$ cat src/rtl/dds_wb_regs.sv
// Wishbone classic responder and configuration register bank for the DDS core.
// Holds the waveform configuration registers and raises READY after a fixed post-reset interval.
module dds_wb_regs #(
  parameter int DATA_WIDTH  = 32,
  parameter int ADDR_WIDTH  = 16,
  parameter int INIT_CYCLES = 4
) (
  input  logic                  wb_clk_i,
  input  logic                  wb_rst_i,
  input  logic [DATA_WIDTH-1:0] wb_dat_i,
  input  logic [ADDR_WIDTH-1:0] wb_addr_i,
  input  logic                  wb_we_i,
  input  logic                  wb_stb_i,
  output logic [DATA_WIDTH-1:0] wb_dat_o,
  output logic                  wb_ack_o,
  output logic                  ready_o,
  output logic                  enable_o,
  output logic [1:0]            dds_src_o,
  output logic [15:0]           tuning_word_o,
  output logic [1:0]            gain_o,
  output logic [15:0]           offset_o,
  output logic                  cfg_update_o
);

  localparam int CNT_W = $clog2(INIT_CYCLES + 1);

  localparam logic [ADDR_WIDTH-1:0] ADDR_READY  = ADDR_WIDTH'(0);
  localparam logic [ADDR_WIDTH-1:0] ADDR_ENABLE = ADDR_WIDTH'(1);
  localparam logic [ADDR_WIDTH-1:0] ADDR_SRC    = ADDR_WIDTH'(2);
  localparam logic [ADDR_WIDTH-1:0] ADDR_TUNING = ADDR_WIDTH'(3);
  localparam logic [ADDR_WIDTH-1:0] ADDR_GAIN   = ADDR_WIDTH'(4);
  localparam logic [ADDR_WIDTH-1:0] ADDR_OFFSET = ADDR_WIDTH'(5);

  logic [CNT_W-1:0]      init_cnt_r;
  logic                  accept_s;
  logic                  wr_commit_s;
  logic                  cfg_addr_s;
  logic [DATA_WIDTH-1:0] rd_data_s;

  // A strobe is taken only while no ack is outstanding, so a held strobe yields one ack.
  assign accept_s    = wb_stb_i & ~wb_ack_o;
  assign wr_commit_s = accept_s & wb_we_i & ready_o;

  // Read-data mux and config-address decode; unmapped addresses read zero.
  always_comb begin
    rd_data_s  = {DATA_WIDTH{1'b0}};
    cfg_addr_s = 1'b0;
    case (wb_addr_i)
      ADDR_READY:  rd_data_s = DATA_WIDTH'(ready_o);
      ADDR_ENABLE: begin
        rd_data_s  = DATA_WIDTH'(enable_o);
        cfg_addr_s = 1'b1;
      end
      ADDR_SRC: begin
        rd_data_s  = DATA_WIDTH'(dds_src_o);
        cfg_addr_s = 1'b1;
      end
      ADDR_TUNING: begin
        rd_data_s  = DATA_WIDTH'(tuning_word_o);
        cfg_addr_s = 1'b1;
      end
      ADDR_GAIN: begin
        rd_data_s  = DATA_WIDTH'(gain_o);
        cfg_addr_s = 1'b1;
      end
      ADDR_OFFSET: begin
        rd_data_s  = DATA_WIDTH'(offset_o);
        cfg_addr_s = 1'b1;
      end
      default: begin
        rd_data_s  = {DATA_WIDTH{1'b0}};
        cfg_addr_s = 1'b0;
      end
    endcase
  end

  // Post-reset init counter; READY sets on the edge the count reaches INIT_CYCLES.
  always_ff @(posedge wb_clk_i or posedge wb_rst_i) begin
    if (wb_rst_i) begin
      init_cnt_r <= {CNT_W{1'b0}};
      ready_o    <= 1'b0;
    end else if (init_cnt_r != CNT_W'(INIT_CYCLES)) begin
      init_cnt_r <= init_cnt_r + CNT_W'(1);
      if (init_cnt_r == CNT_W'(INIT_CYCLES - 1)) begin
        ready_o <= 1'b1;
      end
    end
  end

  // Bus handshake: registered ack, read data capture and the config-update pulse.
  always_ff @(posedge wb_clk_i or posedge wb_rst_i) begin
    if (wb_rst_i) begin
      wb_ack_o     <= 1'b0;
      wb_dat_o     <= {DATA_WIDTH{1'b0}};
      cfg_update_o <= 1'b0;
    end else begin
      wb_ack_o     <= accept_s;
      cfg_update_o <= wr_commit_s & cfg_addr_s;
      if (accept_s & ~wb_we_i) begin
        wb_dat_o <= rd_data_s;
      end
    end
  end

  // Configuration registers; only implemented field bits are stored.
  always_ff @(posedge wb_clk_i or posedge wb_rst_i) begin
    if (wb_rst_i) begin
      enable_o      <= 1'b0;
      dds_src_o     <= 2'd0;
      tuning_word_o <= 16'h0001;
      gain_o        <= 2'd0;
      offset_o      <= 16'h00FF;
    end else if (wr_commit_s) begin
      case (wb_addr_i)
        ADDR_ENABLE: enable_o      <= wb_dat_i[0];
        ADDR_SRC:    dds_src_o     <= wb_dat_i[1:0];
        ADDR_TUNING: tuning_word_o <= wb_dat_i[15:0];
        ADDR_GAIN:   gain_o        <= wb_dat_i[1:0];
        ADDR_OFFSET: offset_o      <= wb_dat_i[15:0];
        default:     enable_o      <= enable_o;
      endcase
    end
  end

endmodule

$ cat config.mk
export PLATFORM = asap7
export DESIGN_NAME = dds_wb_regs
export DESIGN_NICKNAME = d
export VERILOG_FILES = /design/src/rtl/dds_wb_regs.sv
export SDC_FILE = /design/constraint.sdc
export NUM_CORES = 1
export LEC_CHECK = 0
export BUFFER_PORTS_ARGS = -buffer_cell BUFx2_ASAP7_75t_R
export CAP_MARGIN = 25
export CORE_MARGIN = 0.75
export CORE_UTILIZATION = 41
export CORNER = BC
export DETAILED_ROUTE_END_ITERATION = 6
export PLACE_DENSITY = 0.79
export REMOVE_ABC_BUFFERS = 1
export SYNTH_ARGS = -nofsm -noshare
export SYNTH_HDL_FRONTEND = slang
export SYNTH_SLANG_ARGS = --single-unit
$ cat constraint.sdc
# times in ps, capacitances in fF
create_clock -name wb_clk_i -period 380 [get_ports wb_clk_i]
set_input_delay 19 -clock wb_clk_i [delete_from_list [all_inputs] [get_ports wb_clk_i]]
set_output_delay 19 -clock wb_clk_i [all_outputs]
set_load 10 [all_outputs]
# After elaboration in Yosys (flattened, before gate mapping)
# Cells that the tools add are included.
[totals] register_bits=75 wordCells=35
[op_classes] n_addsub=1 eq_ne=7 muxes=2 bitwise=7 reduce_logical=8
[op_table] operator="$pmux W16 S6" count=1
[op_table] operator="$eq A16 B2 Y1 const B" count=2
[op_table] operator="$eq A16 B3 Y1 const B" count=2
[op_table] operator="$eq A16 B1 Y1 const B" count=1
[op_table] operator="$logic_not A16 Y1" count=1
[op_table] operator="$reduce_and A2 Y1" count=6
[op_table] operator="$and A1 B1 Y1" count=5
[op_table] operator="$reduce_or A5 Y1" count=1
[op_table] operator="$add A3 B1 Y3 const B" count=1
[op_table] operator="$eq A3 B2 Y1 const B" count=1
[op_table] operator="$ne A3 B3 Y1 const B" count=1
[op_table] operator="$not A1 Y1" count=2
[op_table] operator="$mux W1" count=1

# Longest topological paths before layout
# Gate-level depths: netlist of the first run.
[logic_depth] word_depth=5 ltp_mapped=8

# Worst setup path after synthesis of the first run
# OpenSTA, ideal clock, no wires.
[synth_path] kind="reg2reg" from="register wb_ack_o" to="register tuning_word_o[15]" setup_time_ps=14.7 t_arrival_ps=170.3 setup_slack_ps=195.0 path_stages_with_launch=7 path_buffers=1 synth_period_minus_slack_ps=185.0 path_cell_list="DFFASRHQNx1 NAND2x1 OR3x1 OR3x1 BUFx2 NAND2x1 OA21x2"
[synth_via] elab_chain_cells=5
[synth_rtl] element="start: declaration" line_no="15" source="output logic wb_ack_o,"
[synth_rtl] element="start signal: assignment" line_no="97" source="wb_ack_o <= accept_s;"
[synth_rtl] element="$not A1 Y1" line_no="41" source="assign accept_s = wb_stb_i & ~wb_ack_o;"
[synth_rtl] element="$and A1 B1 Y1" line_no="41"
[synth_rtl] element="$and A1 B1 Y1 (2 in series)" line_no="42" source="assign wr_commit_s = accept_s & wb_we_i & ready_o;"
[synth_rtl] element="$reduce_and A2 Y1 (no line)"
[synth_rtl] element="end signal: assignment" line_no="117" source="ADDR_TUNING: tuning_word_o <= wb_dat_i[15:0];"
[synth_rtl] element="end: declaration" line_no="19" source="output logic [15:0] tuning_word_o,"
# Every way passes these cells.
# A chain may end at the register's enable or synchronous reset.

# Worst setup path after layout of the first run
# Ends and elaborated chain as after synthesis.

==> impl_metrics.json, run 1 <==
{
  "busiest_layer": "M2",
  "setup_slack_ps": 127,
  "final_common_cell": "BUFx2",
  "cts_buffer_depth": 2,
  "synthSimpleGateAreaFrac": 0.170,
  "netlist-cell-type-count": 26,
  "cts_root_buf": "BUFx2",
  "nets": 549,
  "ys_seq_area_frac": 0.504,
  "cp_slowest_cell": "OR3x1",
  "slew_violations": 0,
  "critPathKind": "reg2reg",
  "rsz0062_at_grt": "no",
  "grt_first_pass_wirelength_mm": 1.40,
  "vias": 3316,
  "endpoint_kind": "flip-flop",
  "hold_path_class": "in2reg",
  "yosys.area.top_type": "DFFASRHQNx1",
  "critPathRequiredTime_ps": 412,
  "grt_use_m3": 0.158,
  "finalSetupViolCount": 0,
  "slowest_delay_ps": 59,
  "area_growth_pct": 30.9,
  "crit_fanout": 18,
  "std_cell_rows": 38,
  "p_leak_nw": 33.2,
  "avgViaCountPerCell": 5.74,
  "yosys.area_share.adder": 0,
  "finalWirelength_um": 864,
  "hold_viol_final": 0,
  "start_kind": "flip-flop",
  "drc": 0,
  "slew-limit-headroom": 0.324,
  "dieHeight_um": 11.9,
  "synthTopCellsByArea": "DFFASRHQNx1, OA21x2, NAND2x1, INVx1, OAI22x1",
  "clock-sinks": 59,
  "critPathTopFamily": "simple AND/OR/NAND/NOR gates",
  "fmax_mhz": 3950,
  "layout_common_cells": "BUFx2, INVx1, DFFASRHQNx1, TIEHIx1",
  "worstPathCellList": "NAND2x1 > OR3x1 > OR3x1 > BUFx3 > NAND2x1 > OA21x2",
  "powerDensity_mw_per_mm2": 9300,
  "path_buf_inv": 1,
  "die_x_um": 11.9,
  "initial_core_util": 0.417,
  "synth_xor_area_frac": 0.00723,
  "place_congestion": 0.547,
  "synth_comb_area_leader": "compound AO/OA/AOI/OAI gates",
  "yosysWarningCount": 1,
  "async_flop_share": 1.00,
  "grt_usage": 0.0784,
  "finalSetupTns_ps": 0,
  "pre_cts_ws_ps": 136,
  "grt_pass1_vias": 3264,
  "clkTransAtPathRegs_ps": 24,
  "routedWlPerCell_um": 1.49,
  "first_iter_violations": 60,
  "irDropWorstVdd_v": 0.00392,
  "core_um2": 106,
  "skew_ps": 3.77,
  "clk_latency_ps": 45,
  "drive_above_1_share": 0.414,
  "ctsResizeCount": 0,
  "grt_max_degree": 60,
  "cap_violations": 0,
  "grt_overflow": 0,
  "min_period_ps": 253,
  "avgSynthCellArea_um2": 0.139,
  "synth_area_um2": 44.4,
  "tritoncts": "done",
  "ys_ff_latch": 59,
  "cp_data_arrival_time_ps": 285,
  "io_buffers": 91,
  "synth_ff_type": "DFFASRHQNx1",
  "fin_crit_sh": 0.666,
  "ant_nets": 0,
  "htreeDepth": 3,
  "synth_top_cell_area_share": 0.504,
  "die_area_um2": 142,
  "grt_use_m2": 0.165,
  "status": "finished, final reports clean",
  "antenna_cells": 0,
  "postCtsSetupBuffers": 0,
  "synth_compound_area_frac": 0.190,
  "firstDrtPassIters": 3,
  "m4_usage": 0.0304,
  "worst_pin_slew_ps": 216,
  "cts_buffers": 9,
  "synthCells": 318,
  "pin_count": 124,
  "dp_hpwl_um": 596
}
-- final timing paths --
path / startpoint / endpoint / slack (ps) / depth (start not counted)
max in group asynchronous: wb_rst_i / offset_o[5] / 276 / 2
min in group asynchronous: wb_rst_i / offset_o[14] / 11 / 2
setup reg to reg: wb_ack_o / tuning_word_o[15] / 127 / 6
setup / recovery: wb_ack_o / tuning_word_o[15] / 127 / 6
hold / removal: wb_dat_i[0] / gain_o[0] / 4 / 3
hold reg to reg: wb_dat_o[0] / wb_dat_o[0] / 40 / 1
-- power breakdown --
part / total [mW] / leakage (nW) / internal [mW] / switching, mW
logic: 0.124 / 24.3 / 0.0397 / 0.0844
clock network: 0.199 / 1.48 / 0.111 / 0.0888
registers: 0.216 / 7.39 / 0.208 / 0.00828
-- synthesized netlist by cell type, types with 2 or more instances --
master,number
NAND2x1,54
OR4x1,8
OA21x2,54
NOR2x1,2
BUFx2,24
INVx1,64
AOI22x1,2
OR3x1,11
OA22x2,2
OR2x2,5
OAI22x1,14
BUFx3,3
BUFx6f,3
AO21x1,2
DFFASRHQNx1,59
-- layer usage --
metal  share of wire  vias up  routed length (µm)
M4              0.11       71                  94
M6                 0        0                   0
M5             0.061        0                  53
M7                 0        -                   0
M3              0.47      229                 408
M2              0.36     1747                 307
M1                 -     1269                   -
-- worst register-to-register path: cells and delay by family, from the launching register on --
family                 cells  stage delay (ps)
AOI/OAI and AO/OA          1               17
DFF                        1               48
and+or+nand+nor            4              123
buffers and inverters      1               52
-- metrics by stage --
stage | area, µm² | hold slack (ps) | std cells | power (mW) | util
2_1_floorplan | 44.7 | 21.4 | 359 | 0.311 | -
3_3_place_gp | 53.7 | 35.1 | 527 | 0.338 | 0.505
3_5_place_dp | 53.7 | 35.5 | 527 | 0.339 | 0.505
4_1_cts | 58.0 | 0.544 | 577 | 0.541 | 0.545
5_1_grt | 58.1 | 1.64 | 578 | 0.555 | 0.546
6_report | 58.1 | 4.01 | 578 | 0.540 | 0.546
-- sequential cells by signal (all words and copies together) (netlist names) --
name           flops
cfg_update_o       1
dds_src_o          2
enable_o           1
gain_o             2
init_cnt_r         3
offset_o          16
ready_o            1
tuning_word_o     16
wb_ack_o           1
wb_dat_o          16
-- timing repair --
item | CTS | global route
endpoints found under the setup margin | 0 | 0
hold endpoints to repair | 39 | 4
hold buffers | 34 | 1
-- layout make-up --
| type | instances | area (µm²) |
|---|---|---|
| Clock buffer | 14 | 1.71 |
| Clock inverter | 2 | 0.146 |
| Fill cell | 586 | 48.3 |
| Inverter | 64 | 2.81 |
| Multi-Input combinational cell | 161 | 16.3 |
| Sequential cell | 59 | 22.4 |
| Tap cell | 76 | 2.22 |
| Tie cell | 75 | 3.28 |
| Timing Repair Buffer | 127 | 9.27 |
-- cells by family after synthesis --
family                    Yosys count
buffers and inverters              96
DFF                                59
other                               2
and+or+nand+nor                    84
AOI/OAI and AO/OA                  75
xor gates and xnor gates            2
No activity file was read; power rests on OpenSTA's default activity.
==> inputs of run 2 (changes only) <==
--- a/config.mk
+++ b/config.mk
@@ -11,7 +11,7 @@
 export CORE_UTILIZATION = 41
 export CORNER = BC
 export DETAILED_ROUTE_END_ITERATION = 6
-export PLACE_DENSITY = 0.79
+export PLACE_DENSITY = 0.82
 export REMOVE_ABC_BUFFERS = 1
 export SYNTH_ARGS = -nofsm -noshare
 export SYNTH_HDL_FRONTEND = slang
==> constraint.sdc (replaced) <==
# times in ps, capacitances in fF
create_clock -name wb_clk_i -period 230 [get_ports wb_clk_i]
set_input_delay 11.5 -clock wb_clk_i [delete_from_list [all_inputs] [get_ports wb_clk_i]]
set_output_delay 11.5 -clock wb_clk_i [all_outputs]
set_load 10 [all_outputs]
==> impl_metrics.json, run 2 (same netlist as run 1, synthesis figures left out) <==
{
  "slowest_delay_ps": 48,
  "holdWs_ps": 2.62,
  "area_growth_pct": 32.8,
  "crit_top_cell": "NAND2x1",
  "wl_m4_um": 99,
  "core_um2": 106,
  "clkTransAtPathRegs_ps": 22,
  "swShare": 0.331,
  "pwr-share-comb": 0.240,
  "p_seq_frac": 0.412,
  "worstPathCellList": "NAND2x1 > OR3x1 > OR3x2 > BUFx3 > NAND2x1 > OA21x2",
  "min_period_ps": 203,
  "clkPwrFrac": 0.348,
  "grt_overflow": 0,
  "fin_util": 0.554,
  "clock-sinks": 59,
  "grt_first_pass_wirelength_mm": 1.46,
  "cp_data_arrival_time_ps": 233,
  "first_iter_violations": 57,
  "setup_slack_ps": 27.0,
  "pin_count": 124,
  "critPathTopFamily": "simple AND/OR/NAND/NOR gates",
  "cts_buffer_depth": 2,
  "die_x_um": 11.9,
  "reg_top3": "offset_o x16, tuning_word_o x16, wb_dat_o x16",
  "layout_common_cells": "BUFx2, INVx1, DFFASRHQNx1, TIEHIx1",
  "std_cell_rows": 38,
  "finalSetupTns_ps": 0,
  "fin_crit_sh": 0.883,
  "dp_hpwl_um": 651,
  "nets": 560,
  "path_buf_inv": 1,
  "finalSetupViolCount": 0,
  "cts_buffers": 9,
  "switchingPower_mw": 0.287,
  "fmax_mhz": 4930,
  "place_congestion": 0.556,
  "routedWlPerCell_um": 1.53,
  "drc": 0,
  "vias": 3390,
  "cp_slowest_cell": "DFFASRHQNx1",
  "busiest_layer": "M3",
  "drive_above_1_share": 0.426,
  "finalWirelength_um": 898,
  "grt_use_m3": 0.168,
  "cap_violations": 0,
  "p_leak_nw": 34.2,
  "critPathRequiredTime_ps": 260,
  "firstDrtPassIters": 2,
  "clk_latency_ps": 44,
  "grt_pass1_vias": 3346,
  "htreeDepth": 3,
  "grt_use_m2": 0.162,
  "worst_pin_slew_ps": 134,
  "endpoint_kind": "flip-flop",
  "hold_path_class": "in2async",
  "powerDensity_mw_per_mm2": 14700,
  "tritoncts": "done",
  "grt_max_degree": 60,
  "wl_m3_um": 450,
  "start_kind": "flip-flop",
  "hold_viol_final": 0,
  "avgViaCountPerCell": 5.77,
  "p_int_mw": 0.581,
  "irDropWorstVdd_v": 0.00545,
  "critPathKind": "reg2reg",
  "m4_usage": 0.0342,
  "cts_root_buf": "BUFx2",
  "slew_violations": 0,
  "pre_cts_ws_ps": 26.7,
  "slew-limit-headroom": 0.580,
  "wl_m2_um": 294,
  "crit_fanout": 16,
  "io_buffers": 91,
  "postCtsSetupBuffers": 0,
  "die_area_um2": 142,
  "skew_ps": 4.10,
  "initial_core_util": 0.417,
  "grt_usage": 0.0804,
  "p_total_mw": 0.868,
  "dieHeight_um": 11.9,
  "rsz0062_at_grt": "no",
  "antenna_cells": 0,
  "ant_nets": 0,
  "status": "finished, final reports clean",
  "final_common_cell": "BUFx2"
}
==> run 2: changes by cell type in the layout (fill, tap and decap cells not counted), sizes merged <==
cell,before,now
BUF,141,153
INV,66,64
==> run 2: power groups by stage <==
stage / clock [mW] / combinational (mW) / sequential (mW)
floorplan: 0 / 0.147 / 0.367
global placement: 0 / 0.192 / 0.367
detailed placement: 0 / 0.194 / 0.368
CTS: 0.306 / 0.208 / 0.358
global route: 0.317 / 0.216 / 0.358
finish: 0.302 / 0.208 / 0.357
==> run 2: routing by layer <==
metal / share of wire / vias up
M7: 0 / -
M6: 0 / 0
M5: 0.060 / 0
M4: 0.11 / 69
M3: 0.50 / 228
M2: 0.33 / 1803
M1: - / 1290
==> run 2: final timing paths <==
check,slack (ps),to,depth (start not counted),startpoint
max,27,offset_o[4],6,wb_ack_o
min,3,offset_o[11],5,wb_rst_i
max reg2reg,27,offset_o[4],6,wb_ack_o
min reg2reg,41,wb_dat_o[1],1,wb_dat_o[1]
max in group asynchronous,148,offset_o[7],5,wb_rst_i
min in group wb_clk_i,4,wb_ack_o,5,wb_stb_i
==> run 2: worst register-to-register path: stages (launching register included) <==
cell,delay [ps]
DFFASRHQNx1,48
NAND2x1,13
OR3x1,35
OR3x2,31
BUFx3,24
NAND2x1,20
OA21x2,17
==> run 2: cell type report <==
| class | instances | area [µm²] |
|---|---|---|
| flip-flops and latches | 59 | 22.4 |
| inverters | 64 | 2.81 |
| tie cells | 75 | 3.28 |
| well taps | 76 | 2.22 |
| repair buffers | 138 | 10.3 |
| fillers | 565 | 47.5 |
| clock buffers | 15 | 1.68 |
| multi-input cells | 161 | 16.3 |
==> run 2: through the flow <==
| stage | area, µm² | cells |
|---|---|---|
| 2_1_floorplan | 44.7 | 359 |
| 3_3_place_gp | 54.3 | 533 |
| 3_5_place_dp | 54.3 | 533 |
| 4_1_cts | 58.8 | 587 |
| 5_1_grt | 58.9 | 588 |
| 6_report | 58.9 | 588 |
==> run 2: what timing repair did <==
item / 4_1_cts / 5_1_grt
gates resized for setup: 0 / 0
hold buffers: 39 / 1
endpoints found under the setup margin: 0 / 0
hold endpoints to repair: 89 / 6
==> inputs of run 3 (changes only) <==
--- a/config.mk
+++ b/config.mk
@@ -5,13 +5,13 @@
 export SDC_FILE = /design/constraint.sdc
 export NUM_CORES = 1
 export LEC_CHECK = 0
+export ABC_AREA = 1
 export BUFFER_PORTS_ARGS = -buffer_cell BUFx2_ASAP7_75t_R
-export CAP_MARGIN = 25
 export CORE_MARGIN = 0.75
-export CORE_UTILIZATION = 41
+export CORE_UTILIZATION = 45
 export CORNER = BC
 export DETAILED_ROUTE_END_ITERATION = 6
-export PLACE_DENSITY = 0.82
+export PLACE_DENSITY = 0.87
 export REMOVE_ABC_BUFFERS = 1
 export SYNTH_ARGS = -nofsm -noshare
 export SYNTH_HDL_FRONTEND = slang
==> impl_metrics.json, run 3 <==
{
  "clkTransAtPathRegs_ps": 23,
  "grt_pass1_vias": 3536,
  "start_kind": "flip-flop",
  "finalSetupViolCount": 0,
  "place_congestion": 0.522,
  "rsz0062_at_grt": "no",
  "clk_latency_ps": 45,
  "finalWirelength_um": 984,
  "fin_crit_sh": 0.869,
  "clock-sinks": 59,
  "reg_top3": "offset_o x16, tuning_word_o x16, wb_dat_o x16",
  "std_cell_rows": 37,
  "worst_pin_slew_ps": 138,
  "slowest_delay_ps": 52,
  "layout_common_cells": "BUFx2, INVx1, DFFASRHQNx1, TIEHIx1, NOR2x1",
  "final_common_cell": "BUFx2",
  "hold_viol_final": 0,
  "ys_seq_area_frac": 0.472,
  "irDropWorstVdd_v": 0.00579,
  "powerDensity_mw_per_mm2": 13000,
  "crit_fanout": 16,
  "ant_nets": 0,
  "synthCells": 337,
  "vias": 3568,
  "area_growth_pct": 31.2,
  "dp_hpwl_um": 707,
  "antenna_cells": 0,
  "netlist-cell-type-count": 33,
  "cts_buffers": 9,
  "finalSetupTns_ps": 0,
  "die_x_um": 11.8,
  "status": "finished, final reports clean",
  "synth_common_cells": "INVx1, DFFASRHQNx1, NOR2x1, BUFx2, NAND2x1",
  "cp_data_arrival_time_ps": 232,
  "p_leak_nw": 33.6,
  "cts_root_buf": "BUFx2",
  "endpoint_kind": "flip-flop",
  "pin_count": 124,
  "path_buf_inv": 1,
  "critPathRequiredTime_ps": 262,
  "tritoncts": "done",
  "async_flop_share": 1.00,
  "drc": 0,
  "grt_max_degree": 39,
  "synth_ff_type": "DFFASRHQNx1",
  "ys_ff_latch": 59,
  "cts_buffer_depth": 2,
  "yosysMostFrequentCell": "INVx1",
  "firstDrtPassIters": 4,
  "avgSynthCellArea_um2": 0.140,
  "critPathTopFamily": "simple AND/OR/NAND/NOR gates",
  "initial_core_util": 0.464,
  "skew_ps": 3.60,
  "grt_first_pass_wirelength_mm": 1.57,
  "io_buffers": 91,
  "hold_path_class": "in2async",
  "cap_violations": 0,
  "first_iter_violations": 77,
  "nets": 585,
  "synthTopCellsByArea": "DFFASRHQNx1, NOR2x1, INVx1, AOI22x1, AOI21x1",
  "htreeDepth": 3,
  "yosys.area.top_type": "DFFASRHQNx1",
  "min_period_ps": 200,
  "p_total_mw": 0.807,
  "yosysWarningCount": 1,
  "dieHeight_um": 11.8,
  "grt_overflow": 0,
  "drive_above_1_share": 0.383,
  "synth_area_um2": 47.3,
  "cp_slowest_cell": "DFFASRHQNx1",
  "die_area_um2": 138,
  "grt_usage": 0.0885,
  "postCtsSetupBuffers": 0,
  "synth_top_cell_area_share": 0.472,
  "avgViaCountPerCell": 5.83,
  "slew-limit-headroom": 0.569,
  "critPathKind": "reg2reg",
  "slew_violations": 0,
  "core_um2": 102,
  "fmax_mhz": 5000,
  "worstPathCellList": "AND2x4 > AND3x1 > NAND2x2 > BUFx3 > NAND2x1 > OA21x2",
  "routedWlPerCell_um": 1.61
}
## run 3: layer usage
layer  global-route usage  vias up  wire length (µm)
M1                      -     1348                 -
M2                  0.184     1898               334
M3                  0.178      265               476
M4                 0.0427       57               124
M5                 0.0322        0                49
M6                      0        0                 0
M7                      0        -                 0
## run 3: path summary, 6_finish.rpt
check / startpoint / to / slack (ps) / cells past startpoint
worst max-delay path: wb_ack_o / tuning_word_o[9] / 30 / 6
worst min-delay path: wb_rst_i / tuning_word_o[3] / 3 / 3
worst max register to register: wb_ack_o / tuning_word_o[9] / 30 / 6
worst min register to register: wb_dat_o[15] / wb_dat_o[15] / 48 / 3
max in group asynchronous: wb_rst_i / tuning_word_o[4] / 149 / 4
min in group wb_clk_i: wb_dat_i[3] / tuning_word_o[3] / 4 / 4
## run 3: layout make-up
| type | instances | area, µm² |
|---|---|---|
| timing repair buffer | 142 | 10.6 |
| inverter | 70 | 3.16 |
| tap | 74 | 2.16 |
| fill | 539 | 39.8 |
| tie | 75 | 3.28 |
| clock buffer | 13 | 1.37 |
| sequential | 59 | 22.4 |
| multi-input combinational | 176 | 18.9 |
| clock inverter | 3 | 0.219 |
## run 3: metrics by stage
step / instances / hold WS, ps / instance area [µm²] / util / setup WS [ps]
after CTS: 607 / 2.04 / 61.7 / 0.606 / 34.7
after floorplan: 380 / 12.7 / 47.7 / - / -11.1
after detailed placement: 552 / 26.8 / 57.3 / 0.562 / 37.6
after global placement: 552 / 26.3 / 57.3 / 0.562 / 39.3
after global routing: 612 / 0.0232 / 62.1 / 0.609 / 25.9
final: 612 / 2.57 / 62.1 / 0.609 / 30.0
## run 3: repair_timing
action,CTS,global route
hold buffers,39,5
hold endpoints to repair,66,5
resized for setup,0,0
## run 3: where the power goes
part / switching [mW] / total (mW) / internal, mW
combinational: 0.158 / 0.219 / 0.0615
sequential: 0.00519 / 0.303 / 0.298
clock: 0.142 / 0.284 / 0.142
total: 0.305 / 0.807 / 0.501
## run 3: cell families (layout without fill, tap and decap cells)
family	Yosys count	after routing	synth area share
buffers and inverters	100	228	0.126
and+or+nand+nor	97	97	0.213
AOI/OAI and AO/OA	77	77	0.180
DFF	59	59	0.472
other	2	75	0.00185
xor gates and xnor gates	2	2	0.00678
## run 3: tightest hold or removal path, cell delays in order
cell   delay (ps)
BUFx2          10
BUFx2          13
INVx2          44
